### src/rtl/pipe_front_regs.sv
// PC register, F/D and D/E pipeline registers of the 5-stage MIPS core,
// driven by the hazard unit. Also holds the saturating stall/flush/issue counters.
module pipe_front_regs #(
    parameter logic [31:0] RESET_PC = 32'h0000_0000,
    parameter int          CTRL_W   = 12,
    parameter int          CNT_W    = 16
) (
    input  logic              CLK,
    input  logic              RESET_N,
    input  logic [31:0]       PC_Next_F,
    input  logic [31:0]       Instr_F,
    input  logic              Stall_F,
    input  logic              Stall_D,
    input  logic              Flush_D,
    input  logic              Flush_E,
    input  logic              waiting,
    input  logic [CTRL_W-1:0] Ctrl_D,
    input  logic [31:0]       RD1_D,
    input  logic [31:0]       RD2_D,
    output logic [31:0]       PC_F,
    output logic [31:0]       Instr_D,
    output logic [31:0]       PCPlus4_D,
    output logic              Valid_D,
    output logic [5:0]        Opcode_D,
    output logic [5:0]        Funct_D,
    output logic [4:0]        Rs_D,
    output logic [4:0]        Rt_D,
    output logic [CTRL_W-1:0] Ctrl_E,
    output logic [31:0]       RD1_E,
    output logic [31:0]       RD2_E,
    output logic [4:0]        Rs_E,
    output logic [4:0]        Rt_E,
    output logic              Valid_E,
    output logic [CNT_W-1:0]  StallCnt,
    output logic [CNT_W-1:0]  FlushCnt,
    output logic [CNT_W-1:0]  IssueCnt
);

    // A multi-cycle wait acts as a stall on F and D plus a bubble into E.
    logic hold_f, hold_d, bubble_e;
    assign hold_f   = Stall_F | waiting;
    assign hold_d   = Stall_D | waiting;
    assign bubble_e = Flush_E | waiting;

    logic [31:0]       pc_q, pc_d;
    logic [31:0]       instr_q, instr_d, pc4_q, pc4_d;
    logic              vd_q, vd_d;
    logic [CTRL_W-1:0] ctrl_q, ctrl_d;
    logic [31:0]       rd1_q, rd1_d, rd2_q, rd2_d;
    logic [4:0]        rs_q, rs_d, rt_q, rt_d;
    logic              ve_q, ve_d;
    logic [CNT_W-1:0]  stall_cnt_q, stall_cnt_d;
    logic [CNT_W-1:0]  flush_cnt_q, flush_cnt_d;
    logic [CNT_W-1:0]  issue_cnt_q, issue_cnt_d;

    // Next-state for PC, F/D (hold > flush > load) and D/E (bubble > load).
    always_comb begin
        pc_d    = pc_q;
        instr_d = instr_q;
        pc4_d   = pc4_q;
        vd_d    = vd_q;
        ctrl_d  = '0;
        rd1_d   = '0;
        rd2_d   = '0;
        rs_d    = '0;
        rt_d    = '0;
        ve_d    = 1'b0;

        if (!hold_f) pc_d = PC_Next_F;

        if (!hold_d) begin
            if (Flush_D) begin
                instr_d = '0;
                pc4_d   = '0;
                vd_d    = 1'b0;
            end else begin
                instr_d = Instr_F;
                pc4_d   = pc_q + 32'd4;
                vd_d    = 1'b1;
            end
        end

        if (!bubble_e) begin
            ctrl_d = vd_q ? Ctrl_D : '0;
            ve_d   = vd_q;
            rd1_d  = RD1_D;
            rd2_d  = RD2_D;
            rs_d   = instr_q[25:21];
            rt_d   = instr_q[20:16];
        end
    end

    // Saturating counters: stop at all-ones instead of wrapping.
    always_comb begin
        stall_cnt_d = stall_cnt_q;
        flush_cnt_d = flush_cnt_q;
        issue_cnt_d = issue_cnt_q;
        if (hold_d && stall_cnt_q != '1)
            stall_cnt_d = stall_cnt_q + CNT_W'(1);
        if ((Flush_D || Flush_E) && flush_cnt_q != '1)
            flush_cnt_d = flush_cnt_q + CNT_W'(1);
        if (!bubble_e && vd_q && issue_cnt_q != '1)
            issue_cnt_d = issue_cnt_q + CNT_W'(1);
    end

    // State registers; reset drops all in-flight state immediately.
    always_ff @(posedge CLK or negedge RESET_N) begin
        if (!RESET_N) begin
            pc_q        <= RESET_PC;
            instr_q     <= '0;
            pc4_q       <= '0;
            vd_q        <= 1'b0;
            ctrl_q      <= '0;
            rd1_q       <= '0;
            rd2_q       <= '0;
            rs_q        <= '0;
            rt_q        <= '0;
            ve_q        <= 1'b0;
            stall_cnt_q <= '0;
            flush_cnt_q <= '0;
            issue_cnt_q <= '0;
        end else begin
            pc_q        <= pc_d;
            instr_q     <= instr_d;
            pc4_q       <= pc4_d;
            vd_q        <= vd_d;
            ctrl_q      <= ctrl_d;
            rd1_q       <= rd1_d;
            rd2_q       <= rd2_d;
            rs_q        <= rs_d;
            rt_q        <= rt_d;
            ve_q        <= ve_d;
            stall_cnt_q <= stall_cnt_d;
            flush_cnt_q <= flush_cnt_d;
            issue_cnt_q <= issue_cnt_d;
        end
    end

    assign PC_F      = pc_q;
    assign Instr_D   = instr_q;
    assign PCPlus4_D = pc4_q;
    assign Valid_D   = vd_q;
    // Decode fields go straight to the hazard unit with no register delay.
    assign Opcode_D  = instr_q[31:26];
    assign Funct_D   = instr_q[5:0];
    assign Rs_D      = instr_q[25:21];
    assign Rt_D      = instr_q[20:16];
    assign Ctrl_E    = ctrl_q;
    assign RD1_E     = rd1_q;
    assign RD2_E     = rd2_q;
    assign Rs_E      = rs_q;
    assign Rt_E      = rt_q;
    assign Valid_E   = ve_q;
    assign StallCnt  = stall_cnt_q;
    assign FlushCnt  = flush_cnt_q;
    assign IssueCnt  = issue_cnt_q;

endmodule

### config.mk
export PLATFORM = asap7
export DESIGN_NAME = pipe_front_regs
export DESIGN_NICKNAME = d
export VERILOG_FILES = /design/src/rtl/pipe_front_regs.sv
export SDC_FILE = /design/constraint.sdc
export NUM_CORES = 1
export LEC_CHECK = 0
export ABC_AREA = 1
export BUFFER_PORTS_ARGS = -buffer_cell BUFx2_ASAP7_75t_R
export CAP_MARGIN = 20
export CELL_PAD_IN_SITES_DETAIL_PLACEMENT = 0
export CELL_PAD_IN_SITES_GLOBAL_PLACEMENT = 1
export CORE_MARGIN = 1.5
export CORE_UTILIZATION = 37
export CORNER = TC
export DETAILED_ROUTE_END_ITERATION = 12
export GPL_TIMING_DRIVEN = 0
export PLACE_DENSITY = 0.87
export SLEW_MARGIN = 25
export SYNTH_ARGS = -nofsm -noshare
export SYNTH_HDL_FRONTEND = slang
export SYNTH_SLANG_ARGS = --single-unit
### constraint.sdc
# times in ps, capacitances in fF
create_clock -name CLK -period 270 [get_ports CLK]
set_input_delay 54 -clock CLK [delete_from_list [all_inputs] [get_ports CLK]]
set_output_delay 54 -clock CLK [all_outputs]
set_load 10 [all_outputs]
Word-level counts from Yosys, hierarchy flattened
Cells that the tools add are included.

Register bits: 232. Input bits: 147. Output and inout bits: 254. Word-level logic and storage cells: 39.

Add/subtract/negate cells: 4. Equality and inequality tests: 3. Muxes and demuxes: 10. Bitwise operators: 3. Reduce and logical (&&, ||, !) cells: 6.

Operator list (number): 32-bit two-way mux (4); 16-bit by 1-bit adder with 16-bit output, second input constant (3); 16-bit inequality test, second input constant (3); 32-bit by 3-bit adder with 32-bit output, second input constant (1); 12-bit two-way mux (2); 5-bit two-way mux (2); 1-bit logical AND (4); 1-bit OR (3); 1-bit two-way mux (2); 1-bit zero test (1); 1-bit logical OR (1).

Logic depth before layout (Yosys ltp)
Gate-level depths: netlist of run 1.

Depth in word-level cells: 4. Gate-level depth with buffers: 8. Gate-level depth less buffers: 8.

Least setup slack after synthesis of run 1
Ideal clock, no wire load.

Kind: register -> register. From: register issue_cnt_q[8], in the netlist IssueCnt[8]. To: register issue_cnt_q[13], in the netlist IssueCnt[13]. Setup time: 21.3 ps. Arrival time: 265.4 ps. Data required time: 248.7 ps. Path slack: -16.7 ps. Stages on the path, launching flop included: 8. Buffers on the path: 0. Clock period less this slack: 286.7 ps. Cell sequence: DFFASRHQNx1 > INVx1 > NAND3x1 > NOR2x1 > NAND2x1 > NOR2x1 > AND2x2 > NOR2x1.

Longest elaborated chain between the ends: 2. Elaborated cells between the ends (all ways): 3. Those cells by class: add/sub (1); eq/ne (1); reduce/logical (1).

RTL lines: from (decl) (RTL line 54) `logic [CNT_W-1:0] issue_cnt_q, issue_cnt_d;`; from (signal assigned) (RTL line 135) `issue_cnt_q <= issue_cnt_d;`; branches (longest 2 deep; another with 16-bit by 1-bit adder with 16-bit output).

Several ways; the timed one is not identified. A chain may end at the register's enable or synchronous reset.

Worst setup path in the final report of run 1
From: register instr_q[17], in the netlist Instr_D[17]. To: output Rt_D[1].

RTL lines: from (decl) (RTL line 46) `logic [31:0] instr_q, instr_d, pc4_q, pc4_d;`; from (signal assigned) (RTL line 124) `instr_q <= instr_d;`; to (decl) (RTL line 27) `output logic [4:0] Rt_D,`.

No word-level cell between the ends.

==> flow_summary.ini, run 1 <==
[logic_synthesis]
synthesis.area_um2 = 163
cell_taking_the_most_area_after_synthesis = DFFASRHQNx1
synth_top_cell_area_share_pct = 53.9
ys_seq_area_share_pct = 53.9
postSynthRegisterBits = 232
synth_warnings = 1
synthesis.area_per_instance_um2 = 0.146
post_synth_num_cell_types = 31
netlist_instances = 1116
yosys-top-cells-area = DFFASRHQNx1, NOR2x1, INVx1

[clock_network]
cts_tree = built
cts.clk_slew.worst_paths_ps = 16
cts_num_sinks = 232
htreeDepth = 1
clk_latency_ps = 103
number_of_clock_buffers_inserted_by_tritoncts = 29
cts.root.buffer_cell = BUFx4
clk_path_buf_depth = 3

[final_layout]
syn2layout_area_growth_pct = 73.7
layout_commonest_cell = BUFx2
layout_common_cells = BUFx2, BUFx3, DFFASRHQNx1, TIEHIx1, BUFx6f
final_core_density_pct = 65.0
inserted_diodes = 0
number_of_filler_cells_placed_in_the_layout = 1584
finish.net_count = 2549
fraction_of_final_layout_cells_with_drive_strength_greater_than_1_pct = 57.4
layout.cells.non_filler = 2577

[floorplan]
fp.dieArea_um2 = 576
core-area_um2 = 436
die_width_um = 24.0
fp-row-count = 77
initial_core_util_pct = 37.4
floorplan.die.height_um = 24.0
io_pins = 401

[detailed_routing]
dr_total_vias = 15800
postRouteWirelength_um = 5990
drt-initial-drc-count = 284
detail_route.wl_per_cell_um = 2.32
avgViaCountPerCell = 6.12
postRouteAntennaNets = 0
drt_drc_violations_left = 0
detail_route.first_pass.iterations = 4

[sta]
min_clock_period_post_route_ps = 284
slew_violations = 0
max-slew-margin-rel_pct = 36.0
fin_worst_skew_ps = 7.36
finalCritPeriodShare_pct = 105
hold_slack_ps = 6.78
max_freq_ghz = 3.52
setup-violations-final = 48
tightestPinTransition_ps = 205
hold_violations = 0
rsz_0062_raised_after_global_routing = yes
final.setup.worst_slack_ps = -14.2

[placed_design]
finalWeightedCongestion = 0.574
io_buffers = 400
placed_cells_incl_taps = 1904
dp.final_hpwl_um = 3520
dp_worst_setup_slack_ps = -27.0

[global_route]
grt_pass1_vias = 14000
track_usage_pct = 10.5
grt_start_max_net_pins = 75
grt_overflow_total = 0
grt_first_pass_wirelength_um = 7850

[critical_path]
setup.worst_path.end_class = primary output
rr_worst_depth = 9
endpoint_of_the_worst_slack_reg_to_reg_timing_path = PCPlus4_D[22]
setup.reg_to_reg.worst_slack_ps = -7
criticalPathCategory = register to primary output
crit_path_top_delay_cell = DFFASRHQNx1
critical_path_required_ps = 216
delay_of_the_slowest_cell_on_the_worst_path_ps = 62
critPathLaunchType = register
cp_max_fo = 3
critical_path.cell_chain = INVx2, BUFx3, BUFx6f
timing.rr.start = PC_F[3]
critPathArrivalTime_ps = 230

[min_path]
min_path_cells = 4
timing.hold.worst_endpoint = PC_F[12]
worstHoldStart = PC_Next_F[12]
hold_path.class = input port to register

[status]
run_status = complete, but fails checks
failing_checks = negative setup slack

[power]
design_power_total_mw = 4.05
irDropWorstVdd_uv = 9290
power-per-cell-area_nw_per_um2 = 14300
p_leak_nw = 253

[flow_run]
timing.max_cap.violations = 0
power by group:
group / switching [mW] / internal [mW]
clock: 0.384 / 0.529
sequential: 0.0956 / 0.924
combinational: 1.20 / 0.922
cell families after synthesis:
family          count (synthesis)  synth area share (%)
xor+xnor                       32                  3.18
flops                         232                  53.9
simple gates                  363                  21.4
buf+inv                       317                  9.60
compound gates                171                  11.8
other cells                     1                0.0268
sequential cells by signal, indices dropped and copies added, names as in the netlist, 12 cells and up:
signal and cells:
RD1_E 32, StallCnt 16, FlushCnt 16, IssueCnt 16, Instr_D 32, Ctrl_E 12, RD2_E 32, PC_F 32
PCPlus4_D 32
routing by layer:
metal | GRT usage [%] | up-vias | wire, um
M7 | 0 | - | 0
M5 | 2.71 | 0 | 216
M3 | 22.3 | 1431 | 3130
M4 | 3.60 | 240 | 784
M2 | 22.3 | 8432 | 1860
M1 | - | 5665 | -
M6 | 0 | 0 | 0
through the flow:
stage | area [um2] | TNS [ps]
after floorplan | 173 | 0
after global placement | 207 | -44945
after detailed placement | 208 | -696
after CTS | 265 | -360
after global routing | 283 | -1570
final | 283 | -267
Yosys cell counts:
master / number
AND2x2: 92
AND3x1: 23
AND4x1: 1
AO21x1: 51
AO21x2: 3
AO22x1: 39
AO32x1: 5
AOI211x1: 2
AOI21x1: 22
BUFx2: 52
BUFx6f: 2
DFFASRHQNx1: 232
INVx1: 259
INVx2: 3
INVx3: 1
NAND2x1: 70
NAND2x2: 6
NAND3x1: 18
NAND3x2: 1
NOR2x1: 132
NOR2x2: 8
NOR3x1: 8
NOR3x2: 1
OA21x2: 3
OAI21x1: 37
OAI22x1: 9
OR3x1: 2
OR4x1: 1
TIEHIx1: 1
XOR2x1: 4
XOR2x2: 28
worst max path at each step:
stage                             end  slack (ps)  cells past startpoint        start
after global routing          Rt_D[1]         -27                      3  Instr_D[17]
after floorplan           IssueCnt[8]        0.09                      7  IssueCnt[1]
after global placement       PC_F[24]        -209                      1      RESET_N
final                         Rt_D[1]         -14                      3  Instr_D[17]
after detailed placement  IssueCnt[8]         -27                      7  IssueCnt[1]
after CTS                     Rt_D[4]         -17                      3  Instr_D[20]
critical path, delay by kind of cell (launching register included):
| family | cells | cell delay (ps) |
|---|---|---|
| buffers and inverters | 3 | 63 |
| DFF | 1 | 62 |
layout make-up:
type	count	area (um2)	share of cell area [%]
tie	232	10.1	3.58
multi-input combinational	566	61.4	21.7
clock buffer	48	7.51	2.65
sequential	232	87.9	31.0
timing repair buffer	1026	94.0	33.2
clock inverter	4	0.335	0.118
inverter	263	13.0	4.57
buffer	52	4.52	1.60
tap	154	4.49	1.59
what timing repair did:
action	4_1_cts	5_1_grt
hold endpoints to repair	186	69
pin swaps	10	21
hold buffers	332	67
gates resized for setup	500	264
cloned	1	0
setup endpoints to repair	217	295
setup buffers	151	72
(Power assumes the default switching activity.)
==> run 2: changes to the inputs <==
- CELL_PAD_IN_SITES_DETAIL_PLACEMENT: 0 -> default
- CELL_PAD_IN_SITES_GLOBAL_PLACEMENT: 1 -> default
- CORE_UTILIZATION: 37 -> 48
- PLACE_DENSITY: 0.87 -> 0.88
==> flow_summary.ini, run 2 (same netlist as run 1, synthesis figures left out) <==
[critical_path]
critical-path-top-cell-by-count = BUFx3
timing.critical_path.depth = 8
crit_path_top_delay_cell = DFFASRHQNx1
rr_worst_depth = 8
critPathArrivalTime_ps = 377
cp_max_fo = 5
setup.worst_path.end_class = register
criticalPathCategory = register to register
critPathLaunchType = register
critical_path.cell_chain = BUFx3, NOR3x2, NAND2x1, NOR2x1, AOI21x1, BUFx3, NAND2x2, XOR2x2
path_delay_family = simple AND/OR/NAND/NOR gates
critical_path_required_ps = 356
delay_of_the_slowest_cell_on_the_worst_path_ps = 69
worstPathBufferInverterCount = 2

[min_path]
min_path_cells = 4
hold_path.class = input port to register

[power]
p_leak_nw = 256
irDropWorstVdd_uv = 5910
power-per-cell-area_nw_per_um2 = 14800

[sta]
setup-violations-final = 122
rsz_0062_raised_after_global_routing = yes
fin_worst_skew_ps = 8.43
tightestPinTransition_ps = 170
finalCritPeriodShare_pct = 108
slew_violations = 0
max-slew-margin-rel_pct = 47.0
min_clock_period_post_route_ps = 291
max_freq_ghz = 3.44
hold_violations = 0
final.setup.worst_slack_ps = -21.0

[clock_network]
clk_path_buf_depth = 3
cts.clk_slew.worst_paths_ps = 20
number_of_clock_buffers_inserted_by_tritoncts = 28
cts_tree = built
cts_num_sinks = 232
cts.root.buffer_cell = BUFx4
htreeDepth = 1
clk_latency_ps = 104

[final_layout]
final_core_density_pct = 84.8
post_route_cell_area_um2 = 282
layout_commonest_cell = BUFx2
fraction_of_final_layout_cells_with_drive_strength_greater_than_1_pct = 57.0
layout_common_cells = BUFx2, BUFx3, DFFASRHQNx1, TIEHIx1, BUFx6f
inserted_diodes = 0
syn2layout_area_growth_pct = 73.2
finish.net_count = 2524

[placed_design]
dp.final_hpwl_um = 3470
place_area_um2 = 208
finalWeightedCongestion = 0.587
io_buffers = 400

[detailed_routing]
avgViaCountPerCell = 7.02
m3_wirelength_um = 4050
drt_drc_violations_left = 0
wl_m2_um = 1880
dr_total_vias = 17800
detail_route.wl_per_cell_um = 3.08
detail_route.first_pass.iterations = 5
drt-initial-drc-count = 317
m4RoutedLength_um = 1370
postRouteAntennaNets = 0
postRouteWirelength_um = 7780

[floorplan]
die_width_um = 21.4
io_pins = 401
fp.dieArea_um2 = 459
floorplan.die.height_um = 21.4
initial_core_util_pct = 49.0
fp-row-count = 67
core-area_um2 = 333

[global_route]
grt_start_max_net_pins = 72
grt_first_pass_wirelength_um = 9080
grt_overflow_total = 0
grt_pass1_vias = 15000
track_usage_pct = 15.9

[status]
failing_checks = negative setup slack
run_status = complete, but fails checks

[flow_run]
timing.max_cap.violations = 0
==> run 2: cell types whose count changed in the layout (fill, tap and decap cells not counted), moves of 3 or more <==
cell     delta
INVx1       +3
BUFx4f      +4
BUFx3      +20
NAND2x2     +5
NAND2x1     -5
BUFx10      -3
BUFx6f     +16
INVx2       -5
INVx3       +3
BUFx2      -66
==> run 2: worst paths after layout <==
| check | slack (ps) | from | to |
|---|---|---|---|
| setup / recovery | -21 | IssueCnt[9] | IssueCnt[1] |
| hold / removal | 5 | Ctrl_D[4] | Ctrl_E[4] |
| setup reg to reg | -21 | IssueCnt[9] | IssueCnt[1] |
| hold reg to reg | 70 | PCPlus4_D[24] | PCPlus4_D[24] |
| max in group asynchronous | 134 | RESET_N | PC_F[29] |
| min in group asynchronous | 19 | RESET_N | RD1_E[16] |
==> run 2: layout make-up <==
cell class              instances  area [um2]
flip-flops and latches        232        87.9
clock inverters                 4       0.306
plain buffers                  52        4.40
fillers                       872        50.7
multi-input cells             566        61.5
clock buffers                  45        6.90
inverters                     263        12.9
tie cells                     232        10.1
repair buffers               1002        94.4
well taps                     134        3.91
==> run 2: layer usage <==
metal | up-vias | part of all wire (%) | global-route usage (%)
M1 | 5615 | - | -
M2 | 9257 | 24 | 30.3
M3 | 2472 | 52 | 35.6
M4 | 404 | 18 | 6.62
M5 | 8 | 5.9 | 4.82
M6 | 6 | 0.013 | 0
M7 | - | 0.23 | 0
==> run 2: timing repair <==
item                       CTS  global route
gates resized for setup    464           328
setup buffers              161           102
pin swaps                   14            28
hold buffers               287            45
setup endpoints to repair  219           287
gates cloned                 2             0
hold endpoints to repair   189            45
==> run 2: worst min-delay path, stage by stage <==
cell	delay [ps]
BUFx2	16
BUFx2	18
BUFx2	17
AND3x1	17
==> run 2: metrics by stage <==
| step | hold WS, ps | worst slack [ps] | power, mW | setup TNS (ps) | std cells |
|---|---|---|---|---|---|
| after floorplan | 32.8 | 0.0898 | 2.12 | 0 | 1347 |
| after global placement | 57.8 | -203 | 2.41 | -43632 | 1881 |
| after detailed placement | 57.4 | -25.9 | 2.43 | -645 | 1884 |
| after CTS | 0.0973 | -14.7 | 3.75 | -317 | 2383 |
| after global routing | -1.47 | -28.3 | 4.22 | -1893 | 2530 |
| final | 4.57 | -21.0 | 4.17 | -754 | 2530 |
==> run 2: power breakdown <==
group | switching [mW] | internal, mW | leakage (nW)
Combinational | 1.28 | 0.964 | 209
Clock | 0.410 | 0.483 | 9.49
Sequential | 0.108 | 0.922 | 37.5
Total | 1.80 | 2.37 | 256
==> run 3: changes to the inputs <==
- CORE_ASPECT_RATIO: default -> 1.4
==> flow_summary.ini, run 3 (same netlist as run 1, synthesis figures left out) <==
[status]
run_status = complete, but fails checks
failing_checks = negative setup slack

[power]
power-per-cell-area_nw_per_um2 = 14300
design_power_total_mw = 3.42
irDropWorstVdd_uv = 14100
p_leak_nw = 184

[critical_path]
worstPathBufferInverterCount = 1
endpoint_of_the_worst_slack_reg_to_reg_timing_path = IssueCnt[1]
timing.critical_path.depth = 7
endpoint = IssueCnt[1]
crit_path_top_delay_cell = DFFASRHQNx1
delay_of_the_slowest_cell_on_the_worst_path_ps = 85
critPathArrivalTime_ps = 350
setup.worst_path.end_class = register
critPathLaunchType = register
critical-path-top-cell-by-count = NAND2x2
timing.rr.start = IssueCnt[1]
cp_max_fo = 6
critical_path.cell_chain = NOR3x2, NAND2x2, NOR2x1, AOI21x1, BUFx6f, NAND2x2, XOR2x2
criticalPathCategory = register to register
worstSetupStartpoint = IssueCnt[1]
rr_worst_depth = 7
setup.reg_to_reg.worst_slack_ps = -12
critical_path_required_ps = 338
path_delay_family = flip-flops

[sta]
rsz_0062_raised_after_global_routing = yes
hold_violations = 0
hold_slack_ps = 5.94
final.setup.worst_slack_ps = -12.2
slew_violations = 0
min_clock_period_post_route_ps = 282
fin_worst_skew_ps = 6.67
max-slew-margin-rel_pct = 54.5
fin_tns_setup_ps = -73.1
setup-violations-final = 20
finalCritPeriodShare_pct = 105
max_freq_ghz = 3.54
tightestPinTransition_ps = 145

[flow_run]
timing.max_cap.violations = 0

[placed_design]
finalWeightedCongestion = 0.568
dp.final_hpwl_um = 3460
io_buffers = 400

[detailed_routing]
drt-initial-drc-count = 262
avgViaCountPerCell = 6.23
postRouteAntennaNets = 0
detail_route.first_pass.iterations = 4
dr_total_vias = 13800
drt_drc_violations_left = 0
detail_route.wl_per_cell_um = 2.33
postRouteWirelength_um = 5140

[final_layout]
number_of_filler_cells_placed_in_the_layout = 1289
syn2layout_area_growth_pct = 47.1
fraction_of_final_layout_cells_with_drive_strength_greater_than_1_pct = 46.7
inserted_diodes = 0
final_core_density_pct = 71.4
layout_common_cells = BUFx2, DFFASRHQNx1, TIEHIx1
layout_commonest_cell = BUFx2
finish.net_count = 2189

[clock_network]
clk_path_buf_depth = 3
number_of_clock_buffers_inserted_by_tritoncts = 13
cts_tree = built
cts.root.buffer_cell = BUFx8
cts_num_sinks = 232
htreeDepth = 1
clk_latency_ps = 82
cts.clk_slew.worst_paths_ps = 22

[global_route]
track_usage_pct = 12.3
grt_first_pass_wirelength_um = 7280
grt_start_max_net_pins = 75
grt_pass1_vias = 13000
grt_overflow_total = 0

[floorplan]
floorplan.die.height_um = 24.8
fp-row-count = 80
fp.dieArea_um2 = 461
initial_core_util_pct = 48.5
die_width_um = 18.6
io_pins = 401
core-area_um2 = 336

[min_path]
hold_path.class = input port to register
-- run 3: cell type report --
class,instances,area [um2],share of cell area (%)
Sequential cell,232,87.9,36.7
Multi-Input combinational cell,566,60.4,25.2
Timing Repair Buffer,680,55.4,23.1
Inverter,263,12.3,5.11
Tie cell,232,10.1,4.23
Tap cell,160,4.67,1.95
Clock buffer,18,4.46,1.86
Buffer,54,4.32,1.80
Clock inverter,3,0.233,0.0973
-- run 3: routing by layer --
metal	global-route usage [%]	up-vias	share of wire (%)	wire, um
M7	0	-	0	0
M3	27.2	1357	52	2670
M1	-	4932	-	-
M6	0	2	0	0
M4	4.65	205	15	746
M2	24.5	7264	29	1480
M5	3.57	2	4.6	238
-- run 3: tightest hold or removal path, cell delays in order --
cell and delay, ps:
BUFx2 15, BUFx2 17, AO22x1 18
-- run 3: power breakdown --
part | switching [mW] | leakage [nW] | internal [mW]
sequential | 0.120 | 37.5 | 0.921
clock | 0.345 | 7.08 | 0.349
combinational | 1.07 | 140 | 0.616
total | 1.54 | 184 | 1.89
-- run 3: worst min path at each step --
stage | start | endpoint | slack (ps) | depth (start not counted)
final | Instr_F[2] | Instr_D[2] | 6 | 3
after global routing | Ctrl_D[9] | Ctrl_E[9] | 2 | 3
after CTS | PC_Next_F[21] | PC_F[21] | 6 | 3
after detailed placement | PCPlus4_D[12] | PCPlus4_D[12] | 57 | 1
after global placement | PCPlus4_D[26] | PCPlus4_D[26] | 58 | 1
after floorplan | RESET_N | Ctrl_E[0] | 33 | 0
-- run 3: repair_timing --
item | 4_1_cts | 5_1_grt
hold buffers | 142 | 0
pin swaps | 11 | 17
setup endpoints to repair | 128 | 104
hold endpoints to repair | 166 | 0
cloned | 1 | 0
setup buffers | 84 | 50
resized for setup | 87 | 98
-- run 3: metrics by stage --
| step | area (um2) | setup WS, ps | cells |
|---|---|---|---|
| final | 240 | -12.2 | 2208 |
| after global placement | 207 | -206 | 1907 |
| after global routing | 240 | -18.2 | 2208 |
| after detailed placement | 209 | -24.4 | 1910 |
| after floorplan | 173 | 0.0898 | 1347 |
| after CTS | 233 | -0.0312 | 2158 |
